**src/rtl/cavlc_stage_sequencer.sv**
```systemverilog
// Sequences the five CAVLC encoding stages for one 4x4 block, arbitrates their
// serial output onto a single FIFO port, counts forwarded bits and flags protocol misuse.
module cavlc_stage_sequencer #(
    parameter int NZQ_WIDTH    = 5,
    parameter int BITCNT_WIDTH = 10
) (
    input  logic                    clk,
    input  logic                    rst,
    input  logic                    start_block,
    input  logic [NZQ_WIDTH-1:0]    NZQ,
    input  logic [1:0]              T1s,
    input  logic [NZQ_WIDTH-1:0]    total_zeros,
    output logic [4:0]              stage_start,
    input  logic [4:0]              stage_finish,
    input  logic [4:0]              stage_fifo_data,
    input  logic [4:0]              stage_fifo_push,
    input  logic                    fifo_full,
    output logic                    stage_hold,
    output logic                    o_fifo_data,
    output logic                    o_fifo_push,
    output logic                    busy,
    output logic                    done,
    output logic [BITCNT_WIDTH-1:0] bit_count,
    output logic                    protocol_err
);

    localparam logic [2:0] ST_IDLE  = 3'd0;
    localparam logic [2:0] ST_SEL   = 3'd1;
    localparam logic [2:0] ST_ISSUE = 3'd2;
    localparam logic [2:0] ST_WAIT  = 3'd3;
    localparam logic [2:0] ST_DONE  = 3'd4;

    logic [2:0]              state_q, state_d;
    logic [NZQ_WIDTH-1:0]    nzq_q, nzq_d;
    logic [1:0]              t1s_q, t1s_d;
    logic [NZQ_WIDTH-1:0]    tz_q, tz_d;
    logic [2:0]              active_q, active_d;
    logic [2:0]              next_q, next_d;
    logic [BITCNT_WIDTH-1:0] bit_count_q, bit_count_d;
    logic                    err_q, err_d;

    logic [4:0] stage_en;
    logic       sel_found;
    logic [2:0] sel_idx;
    logic       active_phase;
    logic [4:0] active_mask;
    logic       act_push, act_data, act_finish;
    logic       rogue, full_push, latch_bad;

    assign stage_en[0] = 1'b1;
    assign stage_en[1] = (t1s_q != 2'd0);
    assign stage_en[2] = (nzq_q > NZQ_WIDTH'(t1s_q));
    assign stage_en[3] = (nzq_q != '0) && (nzq_q < NZQ_WIDTH'(16));
    assign stage_en[4] = (nzq_q > NZQ_WIDTH'(1)) && (tz_q != '0);

    // next_q is the lowest stage index still eligible; descending scan lets the lowest hit win.
    // NOTE: every always_comb output gets a default first so no path can infer a latch.
    always_comb begin
        sel_found = 1'b0;
        sel_idx   = 3'd0;
        for (int i = 4; i >= 0; i--) begin
            if (stage_en[i] && (3'(i) >= next_q)) begin
                sel_found = 1'b1;
                sel_idx   = 3'(i);
            end
        end
    end

    assign active_phase = (state_q == ST_ISSUE) || (state_q == ST_WAIT);
    assign active_mask  = active_phase ? (5'b00001 << active_q) : 5'b00000;
    assign act_push     = |(stage_fifo_push & active_mask);
    assign act_data     = |(stage_fifo_data & active_mask);
    assign act_finish   = |(stage_finish & active_mask);

    assign stage_start  = (state_q == ST_ISSUE) ? active_mask : 5'b00000;
    assign o_fifo_data  = act_data;
    assign o_fifo_push  = act_push & ~fifo_full;
    assign busy         = (state_q == ST_SEL) || active_phase;
    assign stage_hold   = busy & fifo_full;
    assign done         = (state_q == ST_DONE);
    assign bit_count    = bit_count_q;
    assign protocol_err = err_q;

    assign rogue     = |((stage_fifo_push | stage_finish) & ~active_mask);
    assign full_push = (|stage_fifo_push) & fifo_full;
    assign latch_bad = (state_q == ST_IDLE) && start_block &&
                       ((NZQ > NZQ_WIDTH'(16)) || (NZQ_WIDTH'(T1s) > NZQ));

    always_comb begin
        state_d     = state_q;
        nzq_d       = nzq_q;
        t1s_d       = t1s_q;
        tz_d        = tz_q;
        active_d    = active_q;
        next_d      = next_q;
        bit_count_d = bit_count_q;
        err_d       = err_q | rogue | full_push | latch_bad;

        if (o_fifo_push && (bit_count_q != '1)) begin
            bit_count_d = bit_count_q + 1'b1;
        end

        case (state_q)
            ST_IDLE: begin
                if (start_block) begin
                    nzq_d       = NZQ;
                    t1s_d       = T1s;
                    tz_d        = total_zeros;
                    next_d      = 3'd0;
                    bit_count_d = '0;
                    state_d     = ST_SEL;
                end
            end
            ST_SEL: begin
                if (sel_found) begin
                    active_d = sel_idx;
                    state_d  = ST_ISSUE;
                end else begin
                    state_d  = ST_DONE;
                end
            end
            ST_ISSUE: state_d = ST_WAIT;
            ST_WAIT: begin
                if (act_finish) begin
                    next_d  = active_q + 3'd1;
                    state_d = ST_SEL;
                end
            end
            ST_DONE: state_d = ST_IDLE;
            default: state_d = ST_IDLE;
        endcase
    end

    // NOTE: sequential state uses non-blocking assignments so every register samples pre-edge values.
    always_ff @(posedge clk) begin
        if (rst) begin
            state_q     <= ST_IDLE;
            nzq_q       <= '0;
            t1s_q       <= '0;
            tz_q        <= '0;
            active_q    <= '0;
            next_q      <= '0;
            bit_count_q <= '0;
            err_q       <= 1'b0;
        end else begin
            state_q     <= state_d;
            nzq_q       <= nzq_d;
            t1s_q       <= t1s_d;
            tz_q        <= tz_d;
            active_q    <= active_d;
            next_q      <= next_d;
            bit_count_q <= bit_count_d;
            err_q       <= err_d;
        end
    end

endmodule

```
**config.mk**
```make
export PLATFORM = ihp-sg13g2
export DESIGN_NAME = cavlc_stage_sequencer
export DESIGN_NICKNAME = d
export VERILOG_FILES = /design/src/rtl/cavlc_stage_sequencer.sv
export SDC_FILE = /design/constraint.sdc
export NUM_CORES = 1
export LEC_CHECK = 0
export BUFFER_PORTS_ARGS = -buffer_cell sg13g2_buf_2
export CORE_AREA = 24 24 112 115
export CTS_CLUSTER_SIZE = 6
export DETAILED_ROUTE_END_ITERATION = 10
export DIE_AREA = 0 0 136 139
export PLACE_DENSITY_LB_ADDON = 0.25
export SYNTH_ARGS = -nofsm -noshare
export SYNTH_HDL_FRONTEND = slang
export SYNTH_SLANG_ARGS = --single-unit
```
**constraint.sdc**
```tcl
create_clock -name clk -period 1.3 [get_ports clk]
set_input_delay 0.13 -clock clk [delete_from_list [all_inputs] [get_ports clk]]
set_output_delay 0.13 -clock clk [all_outputs]
set_load 0.01 [all_outputs]
```
Word level (Yosys, flattened, before mapping)
Index checks and enable logic that the tools add are counted.
{"block": "totals", "ff_bits": 32, "in_bits": 31, "out_inout_bits": 21, "word_cells": 89}
{"block": "op_classes", "addsub": 2, "magnitude_cmp": 10, "eq_ne": 7, "shifts": 1, "mux": 22, "n_bitwise": 13, "n_reduce_logical": 26}
{"operator": "$mux 10", "n": 3}
{"operator": "$mux 3", "n": 10}
{"operator": "$reduce_or 5->1", "n": 5}
{"operator": "$and 5x5->5", "n": 4}
{"operator": "$pmux 3 s4", "n": 1}
{"operator": "$add 10x1->10 const B", "n": 1}
{"operator": "$mux 5", "n": 2}
{"operator": "$ne 10x10->1 const B", "n": 1}
{"operator": "$reduce_bool 5->1", "n": 2}
{"operator": "$logic_and 1x1->1", "n": 9}
{"operator": "$eq 3x2->1 const B", "n": 2}
{"operator": "$ge 1x3->1 const A", "n": 2}
{"operator": "$ge 2x3->1 const A", "n": 2}
{"operator": "$pmux 3 s2", "n": 1}
{"operator": "$reduce_and 2->1", "n": 3}
{"operator": "$gt 2x5->1", "n": 1}
{"operator": "$gt 5x1->1 const B", "n": 1}
{"operator": "$gt 5x2->1", "n": 1}
{"operator": "$gt 5x5->1 const B", "n": 1}
{"operator": "$lt 5x5->1 const B", "n": 1}
{"operator": "$mux 1", "n": 5}
{"operator": "$not 5->5", "n": 1}
{"operator": "$or 5x5->5", "n": 1}
{"operator": "$shl 1x3->5 const A", "n": 1}
{"operator": "other kinds (12)", "n": 20}

Logic depth before layout (Yosys ltp)
Gate-level depths: netlist of the first run.
{"block": "logic_depth", "word_depth": 10, "depth_mapped": 7, "mapped_depth_nobuf": 6}

Worst setup path after synthesis of the first run
No wires, ideal clock.
{"block": "synth_timing", "kind": "register to register", "from": "register state_q[1]", "to": "register bit_count_q[1], in the netlist bit_count[1]", "setup_ps": 118, "arrival_ps": 1060, "t_required_ps": 1182, "slack_ps": 122, "path_stages_with_launch": 7, "n_path_buf": 1, "period_less_slack_ps": 1178, "path_cell_list": "dfrbpq_1 > nor2b_2 > nand4_1 > a221oi_1 > buf_4 > nand2_2 > mux2_1"}
{"block": "synth_between", "elab_chain_len": 10, "word_cells_on_any_way": 12, "classes_between": "2 x eq/ne; 4 x mux; 2 x bitwise; 4 x reduce/logical"}
{"element": "start: declaration", "line": "33", "text": "logic [2:0] state_q, state_d;"}
{"element": "start signal: assignment", "line": "146", "text": "state_q <= state_d;"}
{"element": "$eq 3x2->1", "line": "69", "text": "assign active_phase = (state_q == ST_ISSUE) || (state_q == ST_WAIT);"}
{"element": "$logic_or 1x1->1", "line": "69"}
{"element": "$mux 5", "line": "70", "text": "assign active_mask = active_phase ? (5'b00001 << active_q) : 5'b00000;"}
{"element": "$and 5x5->5", "line": "71", "text": "assign act_push = |(stage_fifo_push & active_mask);"}
{"element": "$reduce_or 5->1", "line": "71"}
{"element": "$and 1x1->1", "line": "77", "text": "assign o_fifo_push = act_push & ~fifo_full;"}
{"element": "$logic_and 1x1->1", "line": "99", "text": "if (o_fifo_push && (bit_count_q != '1)) begin"}
{"element": "$mux 10", "line": "99"}
{"element": "$mux 10", "line": "105", "text": "if (start_block) begin"}
{"element": "$mux 10 *", "line": "103", "text": "case (state_q)"}
{"element": "end signal: assignment", "line": "152", "text": "bit_count_q <= bit_count_d;"}
{"element": "end: declaration", "line": "39", "text": "logic [BITCNT_WIDTH-1:0] bit_count_q, bit_count_d;"}
Every way passes the cells marked *; elsewhere a longest branch is shown, timed or not.
A chain may end at the register's enable or synchronous reset.

Final worst setup path of the first run
{"block": "layout_timing", "from": "register state_q[1]", "to": "output port o_fifo_push"}
{"block": "layout_between", "elab_chain_len": 6, "word_cells_on_any_way": 7, "classes_between": "2 x eq/ne; 1 x mux; 2 x bitwise; 2 x reduce/logical"}
{"element": "$eq 3x2->1", "line": "69"}
{"element": "$logic_or 1x1->1 *", "line": "69"}
{"element": "$mux 5 *", "line": "70"}
{"element": "$and 5x5->5 *", "line": "71"}
{"element": "$reduce_or 5->1 *", "line": "71"}
{"element": "$and 1x1->1 *", "line": "77"}
{"element": "end: declaration", "line": "20", "text": "output logic o_fifo_push,"}
Marked as above.

==> results of run 1 <==
==> worst max-delay path by stage <==
stage | from | end | slack (ns) | depth (start not counted)
2_1_floorplan | state_q[1]$_SDFFE_PP0P_ | bit_count[1]$_SDFF_PP0_ | 0.12 | 6
3_3_place_gp | active_q[0]$_SDFFE_PP0P_ | bit_count[3]$_SDFF_PP0_ | 0.08 | 6
3_5_place_dp | active_q[0]$_SDFFE_PP0P_ | bit_count[4]$_SDFF_PP0_ | 0.02 | 6
4_1_cts | active_q[0]$_SDFFE_PP0P_ | bit_count[4]$_SDFF_PP0_ | 0.01 | 6
5_1_grt | state_q[1]$_SDFFE_PP0P_ | o_fifo_push | 0.001 | 6
6_report | state_q[1]$_SDFFE_PP0P_ | o_fifo_push | 0.09 | 6
==> flip-flops by register name, indices dropped and copies added, names as in the netlist <==
register	flops
tz_q	5
protocol_err	1
nzq_q	5
t1s_q	2
state_q	3
next_q	3
active_q	3
bit_count	10
==> metrics by stage <==
step | power (W) | area [um^2] | util [%] | hold slack [ns]
after global routing | 0.002198 | 4708 | 61.65 | 0.05968
after global placement | 0.001641 | 4531 | 59.33 | 0.2820
final | 0.002107 | 4708 | 61.65 | 0.07039
after detailed placement | 0.001646 | 4531 | 59.33 | 0.2941
after floorplan | 0.001548 | 3968 | - | 0.2358
after CTS | 0.002120 | 4665 | 61.08 | 0.06133
==> synth_stat cells <==
cell type,instances,area (um^2)
buf_8,1,23.59
a221oi_1,6,87.09
a21oi_1,32,290.3
mux2_1,5,90.72
nand3_1,11,99.79
nand2b_1,4,36.29
mux4_1,2,76.20
and3_1,1,12.70
or2_1,6,54.43
and2_1,9,81.65
and4_2,1,16.33
inv_1,18,97.98
buf_1,5,36.29
nor2b_1,2,18.14
xnor2_1,2,29.03
tiehi,1,7.258
nand4_1,5,54.43
or3_2,1,14.52
nor2b_2,1,12.70
nor2_1,24,174.2
dfrbpq_1,32,1568
or3_1,5,63.50
nor4_1,3,32.66
nand3b_1,6,76.20
or4_1,3,43.55
buf_2,3,27.22
nor4_2,1,21.77
o21ai_1,14,127.0
nor3_1,6,54.43
a21o_1,7,88.91
nand2_1,33,239.5
and4_1,2,29.03
a22oi_1,3,32.55
buf_4,1,14.52
nand2_2,1,10.89
==> final cells by class <==
type                       count  area share (%)
clock buffer                   9           2.775
inverter                      18           2.119
multi-input combinational    196           42.16
sequential                    32           33.37
tie                           32           4.933
timing repair buffer          79           14.64
==> worst max-delay path: cells and delay by family, from the launching register on <==
kind	cells	cell delay (ns)
AO/OA/AOI/OAI	1	0.15
flip-flops	1	0.18
AND/OR/NAND/NOR	2	0.27
buffers and inverters	3	0.26
==> cell usage in the layout (no fill, tap or decap), types with 6 or more instances in the layout <==
master and n:
buf_4 11, dfrbpq_1 30, tiehi 32, nand3_1 11
and2_1 9, a21o_1 7, a21oi_1 32, buf_1 21
a221oi_1 6, nand3b_1 6, nor2_1 24, o21ai_1 14
or2_1 6, nor3_1 6, buf_2 56, nand2_1 33
inv_1 17
==> report_power, final <==
group          switching (W)  internal [W]
sequential         0.0000156       0.00137
combinational       0.000143      0.000108
clock               0.000217      0.000252
==> logic make-up (layout without fill, tap and decap cells) <==
logic type / after synthesis / count (layout) / synth area share (%)
DFF: 32 / 32 / 41.88
muxes: 7 / 7 / 4.460
AOI/OAI and AO/OA: 62 / 62 / 16.72
and+or+nand+nor: 125 / 125 / 30.64
buffers and inverters: 28 / 106 / 5.332
xor gates and xnor gates: 2 / 2 / 0.7756
other: 1 / 32 / 0.1939
==> repair_timing <==
item,CTS,global route
setup buffers,0,1
pin swaps,0,2
setup endpoints to repair,1,17
gates resized for setup,2,8
==> routing by layer <==
layer   GRT usage (%)  routed length, um  vias up
Metal5              0                 21        -
Metal4              0                218        2
Metal3          9.539               3774       32
Metal2          13.83               3891      921
Metal1              -                  -     1114
==> impl_metrics.py, run 1 <==
metrics = {
    "outcome": {
        "status": "finished clean",
    },
    "global_routing": {
        "grt_pass1_vias": 2104,
        "grt_pass1_wl_um": 12380,
        "grt_max_degree": 9,
        "grt_usage_pct": 5.744,
        "antenna_found_initial": 0,
        "grt-ovfl-total": 0,
    },
    "pwr": {
        "cellLeakagePower_nw": 198.8,
        "peakVddDrop_v": 0.003742,
        "p_per_area_mw_per_mm2": 447.6,
    },
    "sta": {
        "relSlewSlack_pct": 91.14,
        "setup_slack_ns": 0.08876,
        "fin_crit_sh_pct": 93.17,
        "drv_fanout": 0,
        "rsz0062_at_grt": "no",
        "report.final.slew_viol_count": 0,
        "finalSetupTns_ns": 0,
        "setup_viol": 0,
        "fin_worst_skew_ns": 0.005751,
        "fmax_mhz": 825.6,
        "worst_pin_slew_ns": 0.2222,
        "period_minus_slack_ns": 1.211,
        "hold_viol_final": 0,
    },
    "final_layout": {
        "multi_input_area_mm2": 0.001985,
        "layout.nets": 399,
        "fillCellCount": 446,
        "seqCellArea_mm2": 0.001571,
        "syn_to_final_growth_pct": 25.79,
        "layout-drive-gt1-share_pct": 21.04,
        "finalNonFillerCells": 366,
        "insertedDiodeCount": 0,
    },
    "job": {
        "drv_cap": 0,
    },
    "routing": {
        "ant_nets": 0,
        "first_iter_violations": 134,
        "dr.pass1.iters": 5,
        "num_vias": 2069,
        "wl_per_cell_um": 21.60,
        "totalWireLength_um": 7906,
        "viasPerCell": 5.653,
        "drcViolationCount": 0,
    },
    "synth": {
        "yosysSeqAreaShare_pct": 41.88,
        "yosysWarnings": 1,
        "synthDistinctLibCells": 35,
        "avgSynthCellArea_um2": 14.56,
        "syn_area_mm2": 0.003743,
        "yosys_register_bits": 32,
        "netlist_instances": 257,
    },
    "worst_setup_path": {
        "critPathLaunchType": "flop",
        "slowest_delay_ns": 0.18,
        "critPathMaxFanout": 4,
        "crit_chain": "nor2b_2 -> nand4_1 -> buf_1 -> a21o_1 -> inv_1 -> buf_2",
        "cp_slowest_cell": "dfrbpq_1",
        "cp_data_arrival_time_ns": 1.08,
        "end_kind": "output port",
        "timing.rr.start": "active_q[0]$_SDFFE_PP0P_",
        "critPathRequiredTime_ns": 1.17,
        "worst-r2r-setup-slack_ns": 0.10,
        "crit_type": "flop to output port",
        "r2r_cells": 6,
        "rr_endpoint": "bit_count[4]$_SDFF_PP0_",
    },
    "clock_network": {
        "cts_buffer_depth": 2,
        "htreeDepth": 3,
        "clkTransAtPathRegs_ns": 0.04,
        "root_buffer": "buf_4",
        "cts_made_buffers": 9,
        "clock_latency_ns": 0.22,
        "clock_sinks": 32,
        "cts_hold_buffers": 0,
        "cts_tree": "built",
    },
    "hold_path": {
        "hold-path-endpoint": "protocol_err$_SDFF_PP0_",
        "hp-start": "rst",
        "hp-class": "primary input to flop",
        "whs_path_depth": 2,
    },
    "die": {
        "io_pins": 52,
        "start_util_pct": 49.01,
        "chipWidth_um": 136,
        "rows": 23,
        "die_h_um": 139,
        "fp.coreArea_mm2": 0.007637,
        "die_area_mm2": 0.01890,
        "well_tap_count": 0,
    },
    "placed_design": {
        "dpl.hpwl_um": 6565,
        "portBuffers": 51,
        "dpl.cell_count": 356,
        "gp_congestion": 0.5153,
        "post-place-ws_ns": 0.02214,
    },
}
(Power assumes the default switching activity.)
==> inputs of run 2 (changes only) <==
- MAX_ROUTING_LAYER: not set -> Metal4
==> impl_metrics.py, run 2 (same netlist as run 1, synthesis figures left out) <==
metrics = {
    "outcome": {
        "status": "finished clean",
    },
    "hold_path": {
        "hp-class": "primary input to flop",
    },
    "final_layout": {
        "final_util_pct": 61.65,
        "syn_to_final_growth_pct": 25.79,
        "final_common_cell": "buf_2",
        "fillCellCount": 446,
        "final_cell_mix": "56 x buf_2, 33 x nand2_1, 32 x a21oi_1, 32 x tiehi, 30 x dfrbpq_1",
        "design_area_mm2": 0.004708,
        "layout-drive-gt1-share_pct": 21.04,
        "largest_reg_flops": 10,
        "layout.nets": 399,
        "insertedDiodeCount": 0,
        "finalNonFillerCells": 366,
    },
    "global_routing": {
        "grt_pass1_wl_um": 12410,
        "grt_usage_pct": 7.920,
        "grt-ovfl-total": 0,
        "grt_pass1_vias": 2123,
        "antenna_found_initial": 0,
        "grt_max_degree": 9,
    },
    "placed_design": {
        "portBuffers": 51,
        "dpl.cell_count": 356,
        "gp_congestion": 0.6380,
        "dpl.hpwl_um": 6565,
        "place_area_mm2": 0.004531,
    },
    "sta": {
        "hold_viol_final": 0,
        "fin_worst_skew_ns": 0.005403,
        "rsz0062_at_grt": "no",
        "drv_fanout": 0,
        "hold_ws_ns": 0.06477,
        "setup_viol": 0,
        "report.final.slew_viol_count": 0,
        "finalSetupTns_ns": 0,
        "fmax_mhz": 819.0,
        "period_minus_slack_ns": 1.221,
        "fin_crit_sh_pct": 93.93,
        "worst_pin_slew_ns": 0.2182,
        "relSlewSlack_pct": 91.30,
    },
    "clock_network": {
        "cts_hold_buffers": 0,
        "clock_latency_ns": 0.22,
        "htreeDepth": 3,
        "cts_tree": "built",
        "root_buffer": "buf_4",
        "cts_buffer_depth": 2,
        "cts_made_buffers": 9,
        "clkTransAtPathRegs_ns": 0.04,
        "clock_sinks": 32,
    },
    "routing": {
        "metal3_length_um": 3766,
        "totalWireLength_um": 7904,
        "dr_wl_metal4_um": 115,
        "first_iter_violations": 138,
        "viasPerCell": 5.639,
        "wl_metal2_um": 4022,
        "num_vias": 2064,
        "drcViolationCount": 0,
        "ant_nets": 0,
        "wl_per_cell_um": 21.60,
        "dr.pass1.iters": 4,
    },
    "die": {
        "die_h_um": 139,
        "fp.coreArea_mm2": 0.007637,
        "well_tap_count": 0,
        "chipWidth_um": 136,
        "rows": 23,
        "io_pins": 52,
        "start_util_pct": 49.01,
        "die_area_mm2": 0.01890,
    },
    "worst_setup_path": {
        "crit_type": "flop to output port",
        "critPathLaunchType": "flop",
        "critPathRequiredTime_ns": 1.17,
        "cp_data_arrival_time_ns": 1.09,
        "end_kind": "output port",
        "critPathMaxFanout": 5,
    },
    "pwr": {
        "p_per_area_mw_per_mm2": 448.6,
        "cellLeakagePower_nw": 198.8,
        "peakVddDrop_v": 0.003754,
    },
    "job": {
        "drv_cap": 0,
    },
}
-- run 2: cell counts in the layout (fill, tap and decap cells not counted) --
No cell type changed its count.
-- run 2: path summary, 6_finish.rpt --
check | from | to | slack (ns) | depth (start not counted)
setup / recovery | active_q[1]$_SDFFE_PP0P_ | o_fifo_push | 0.08 | 6
hold / removal | rst | protocol_err$_SDFF_PP0_ | 0.06 | 2
setup reg to reg | active_q[0]$_SDFFE_PP0P_ | bit_count[4]$_SDFF_PP0_ | 0.09 | 6
hold reg to reg | bit_count[9]$_SDFF_PP0_ | bit_count[9]$_SDFF_PP0_ | 0.30 | 2
-- run 2: layer usage --
layer / vias to the layer above / track usage [%] / part of all wire, %
Metal4: 0 / 0 / 1.5
Metal5: - / - / 0
Metal1: 1114 / - / -
Metal2: 926 / 13.83 / 51
Metal3: 24 / 9.539 / 48
-- run 2: power by group --
group	internal (W)	switching, W
clock	0.000252	0.000222
sequential	0.00137	0.0000157
combinational	0.000108	0.000143
-- run 2: area by class of cell --
| type | instances | area (um^2) | area share [%] |
|---|---|---|---|
| Clock buffer | 9 | 130.6 | 2.775 |
| Tie cell | 32 | 232.2 | 4.933 |
| Inverter | 18 | 99.79 | 2.119 |
| Timing Repair Buffer | 79 | 689.5 | 14.64 |
| Sequential cell | 32 | 1571 | 33.37 |
| Multi-Input combinational cell | 196 | 1985 | 42.16 |
-- run 2: worst max-delay path, stage by stage, from the launching register on --
cell and delay (ns):
dfrbpq_1 0.22, nor2_1 0.10, nand4_1 0.15, buf_1 0.11, a21o_1 0.15, inv_1 0.06, buf_2 0.09
-- run 2: stage by stage --
| stage | power [W] | setup slack, ns |
|---|---|---|
| 2_1_floorplan | 0.001548 | 0.1220 |
| 3_3_place_gp | 0.001641 | 0.07664 |
| 3_5_place_dp | 0.001646 | 0.02214 |
| 4_1_cts | 0.002120 | 0.01154 |
| 5_1_grt | 0.002198 | 0.001164 |
| 6_report | 0.002112 | 0.07897 |
-- run 2: timing repair --
item / 4_1_cts / 5_1_grt
resized for setup: 2 / 8
setup endpoints to repair: 1 / 17
setup buffers: 0 / 1
pin swaps: 0 / 2
==> inputs of run 3 (changes only) <==
- BUFFER_PORTS_ARGS: -buffer_cell sg13g2_buf_2 -> -buffer_cell sg13g2_buf_4
- PLACE_DENSITY: not set -> 0.77
- PLACE_DENSITY_LB_ADDON: 0.25 -> not set
==> impl_metrics.py, run 3 (same netlist as run 1, synthesis figures left out) <==
metrics = {
    "clock_network": {
        "root_buffer": "buf_4",
        "clock_sinks": 32,
        "cts_hold_buffers": 0,
        "cts_buffer_depth": 2,
        "htreeDepth": 3,
        "clock_latency_ns": 0.22,
        "cts_made_buffers": 9,
        "clkTransAtPathRegs_ns": 0.04,
        "cts_tree": "built",
    },
    "worst_setup_path": {
        "crit_type": "flop to flop",
        "rr_endpoint": "bit_count[4]$_SDFF_PP0_",
        "critPathRequiredTime_ns": 1.38,
        "slowest_delay_ns": 0.20,
        "path_buf_inv": 3,
        "cp_slowest_cell": "dfrbpq_2",
        "critPathLaunchType": "flop",
        "cp_data_arrival_time_ns": 1.32,
        "end_kind": "flop",
        "path_delay_family": "buffers and inverters",
        "worst-r2r-setup-slack_ns": 0.06,
        "timing.rr.start": "active_q[0]$_SDFFE_PP0P_",
        "crit_chain": "mux4_1 -> nand3_1 -> buf_1 -> a221oi_1 -> buf_2 -> buf_8 -> nand3_1 -> a21oi_1",
        "r2r_cells": 8,
        "critPathMaxFanout": 7,
        "cpMostUsedCell": "nand3_1",
    },
    "die": {
        "start_util_pct": 49.01,
        "well_tap_count": 0,
        "chipWidth_um": 136,
        "die_area_mm2": 0.01890,
        "die_h_um": 139,
        "rows": 23,
        "fp.coreArea_mm2": 0.007637,
        "io_pins": 52,
    },
    "final_layout": {
        "final_common_cell": "buf_4",
        "final_util_pct": 66.55,
        "design_area_mm2": 0.005082,
        "layout.nets": 407,
        "largest_reg_flops": 10,
        "layout-drive-gt1-share_pct": 22.19,
        "syn_to_final_growth_pct": 35.77,
        "insertedDiodeCount": 0,
        "final_cell_mix": "60 x buf_4, 33 x nand2_1, 32 x a21oi_1, 32 x tiehi, 30 x dfrbpq_1",
        "finalNonFillerCells": 374,
    },
    "sta": {
        "report.final.slew_viol_count": 0,
        "period_minus_slack_ns": 1.239,
        "worst_pin_slew_ns": 0.2544,
        "fin_crit_sh_pct": 95.30,
        "finalSetupTns_ns": 0,
        "setup_viol": 0,
        "hold_viol_final": 0,
        "fin_worst_skew_ns": 0.002630,
        "setup_slack_ns": 0.06116,
        "relSlewSlack_pct": 89.85,
        "rsz0062_at_grt": "yes",
        "fmax_mhz": 807.2,
        "drv_fanout": 0,
    },
    "routing": {
        "dr.pass1.iters": 4,
        "wl_per_cell_um": 21.96,
        "first_iter_violations": 149,
        "viasPerCell": 5.674,
        "ant_nets": 0,
        "num_vias": 2122,
        "totalWireLength_um": 8213,
        "drcViolationCount": 0,
    },
    "global_routing": {
        "grt_pass1_wl_um": 12980,
        "grt_pass1_vias": 2142,
        "grt_usage_pct": 8.384,
        "antenna_found_initial": 0,
        "grt-ovfl-total": 0,
        "grt_max_degree": 9,
    },
    "placed_design": {
        "dpl.hpwl_um": 6798,
        "post-place-ws_ns": 0.01854,
        "place_area_mm2": 0.004823,
        "portBuffers": 51,
        "gp_congestion": 0.6569,
        "dpl.cell_count": 356,
    },
    "hold_path": {
        "hold-path-endpoint": "tz_q[0]$_SDFFE_PP0P_",
        "whs_path_depth": 3,
        "hp-start": "total_zeros[0]",
        "hp-class": "primary input to flop",
    },
    "pwr": {
        "peakVddDrop_v": 0.009660,
        "cellLeakagePower_nw": 186.5,
        "p_per_area_mw_per_mm2": 421.8,
    },
    "outcome": {
        "status": "finished clean",
    },
    "job": {
        "drv_cap": 0,
    },
}
-- run 3: cell types whose count changed in the layout (fill, tap and decap cells not counted), sizes merged --
cell,delta
buf,+8
-- run 3: repair_timing --
action	CTS	global route
resized for setup	1	14
pin swaps	0	6
endpoints found under the setup margin	2	21
setup buffers	1	8
-- run 3: cell type report --
cell class | instances | area [um^2]
Fill cell | 409 | 2555
Inverter | 18 | 99.79
Clock buffer | 9 | 130.6
Timing Repair Buffer | 87 | 1051
Tie cell | 32 | 232.2
Sequential cell | 32 | 1571
Multi-Input combinational cell | 196 | 1998
-- run 3: worst max-delay path by stage --
stage                        startpoint                 endpoint  slack [ns]  cells past startpoint
2_1_floorplan   state_q[1]$_SDFFE_PP0P_  bit_count[1]$_SDFF_PP0_        0.12                      6
3_3_place_gp    state_q[2]$_SDFFE_PP0P_     tz_q[4]$_SDFFE_PP0P_        0.04                      6
3_5_place_dp   active_q[1]$_SDFFE_PP0P_   next_q[0]$_SDFFE_PP0P_        0.02                      6
4_1_cts        active_q[1]$_SDFFE_PP0P_   next_q[0]$_SDFFE_PP0P_       0.003                      6
5_1_grt         state_q[2]$_SDFFE_PP0P_              o_fifo_data       -0.04                      7
6_report       active_q[0]$_SDFFE_PP0P_  bit_count[4]$_SDFF_PP0_        0.06                      8
-- run 3: worst register-to-register path, delay by kind of cell (launching register included) --
| family | cells | stage delay [ns] |
|---|---|---|
| AO/OA/AOI/OAI | 2 | 0.23 |
| flip-flops | 1 | 0.20 |
| multiplexers | 1 | 0.20 |
| AND/OR/NAND/NOR | 2 | 0.18 |
| buffers and inverters | 3 | 0.31 |
-- run 3: stage by stage --
stage                     hold WS, ns  power (W)
after global routing          0.06154   0.002237
after detailed placement       0.2905   0.001674
after floorplan                0.2358   0.001548
final                         0.08192   0.002144
after CTS                     0.07186   0.002149
after global placement         0.2892   0.001669
-- run 3: report_power, final --
part           switching (W)  total, W  internal (W)
Sequential         0.0000160   0.00139       0.00137
Clock               0.000217  0.000470      0.000252
Combinational       0.000148  0.000286      0.000139
-- run 3: layer usage --
metal | vias to the layer above | GRT usage (%) | wire (um)
Metal3 | 35 | 10.36 | 3924
Metal5 | - | - | 0
Metal4 | 0 | 0 | 151
Metal2 | 956 | 14.30 | 4137
Metal1 | 1131 | - | -
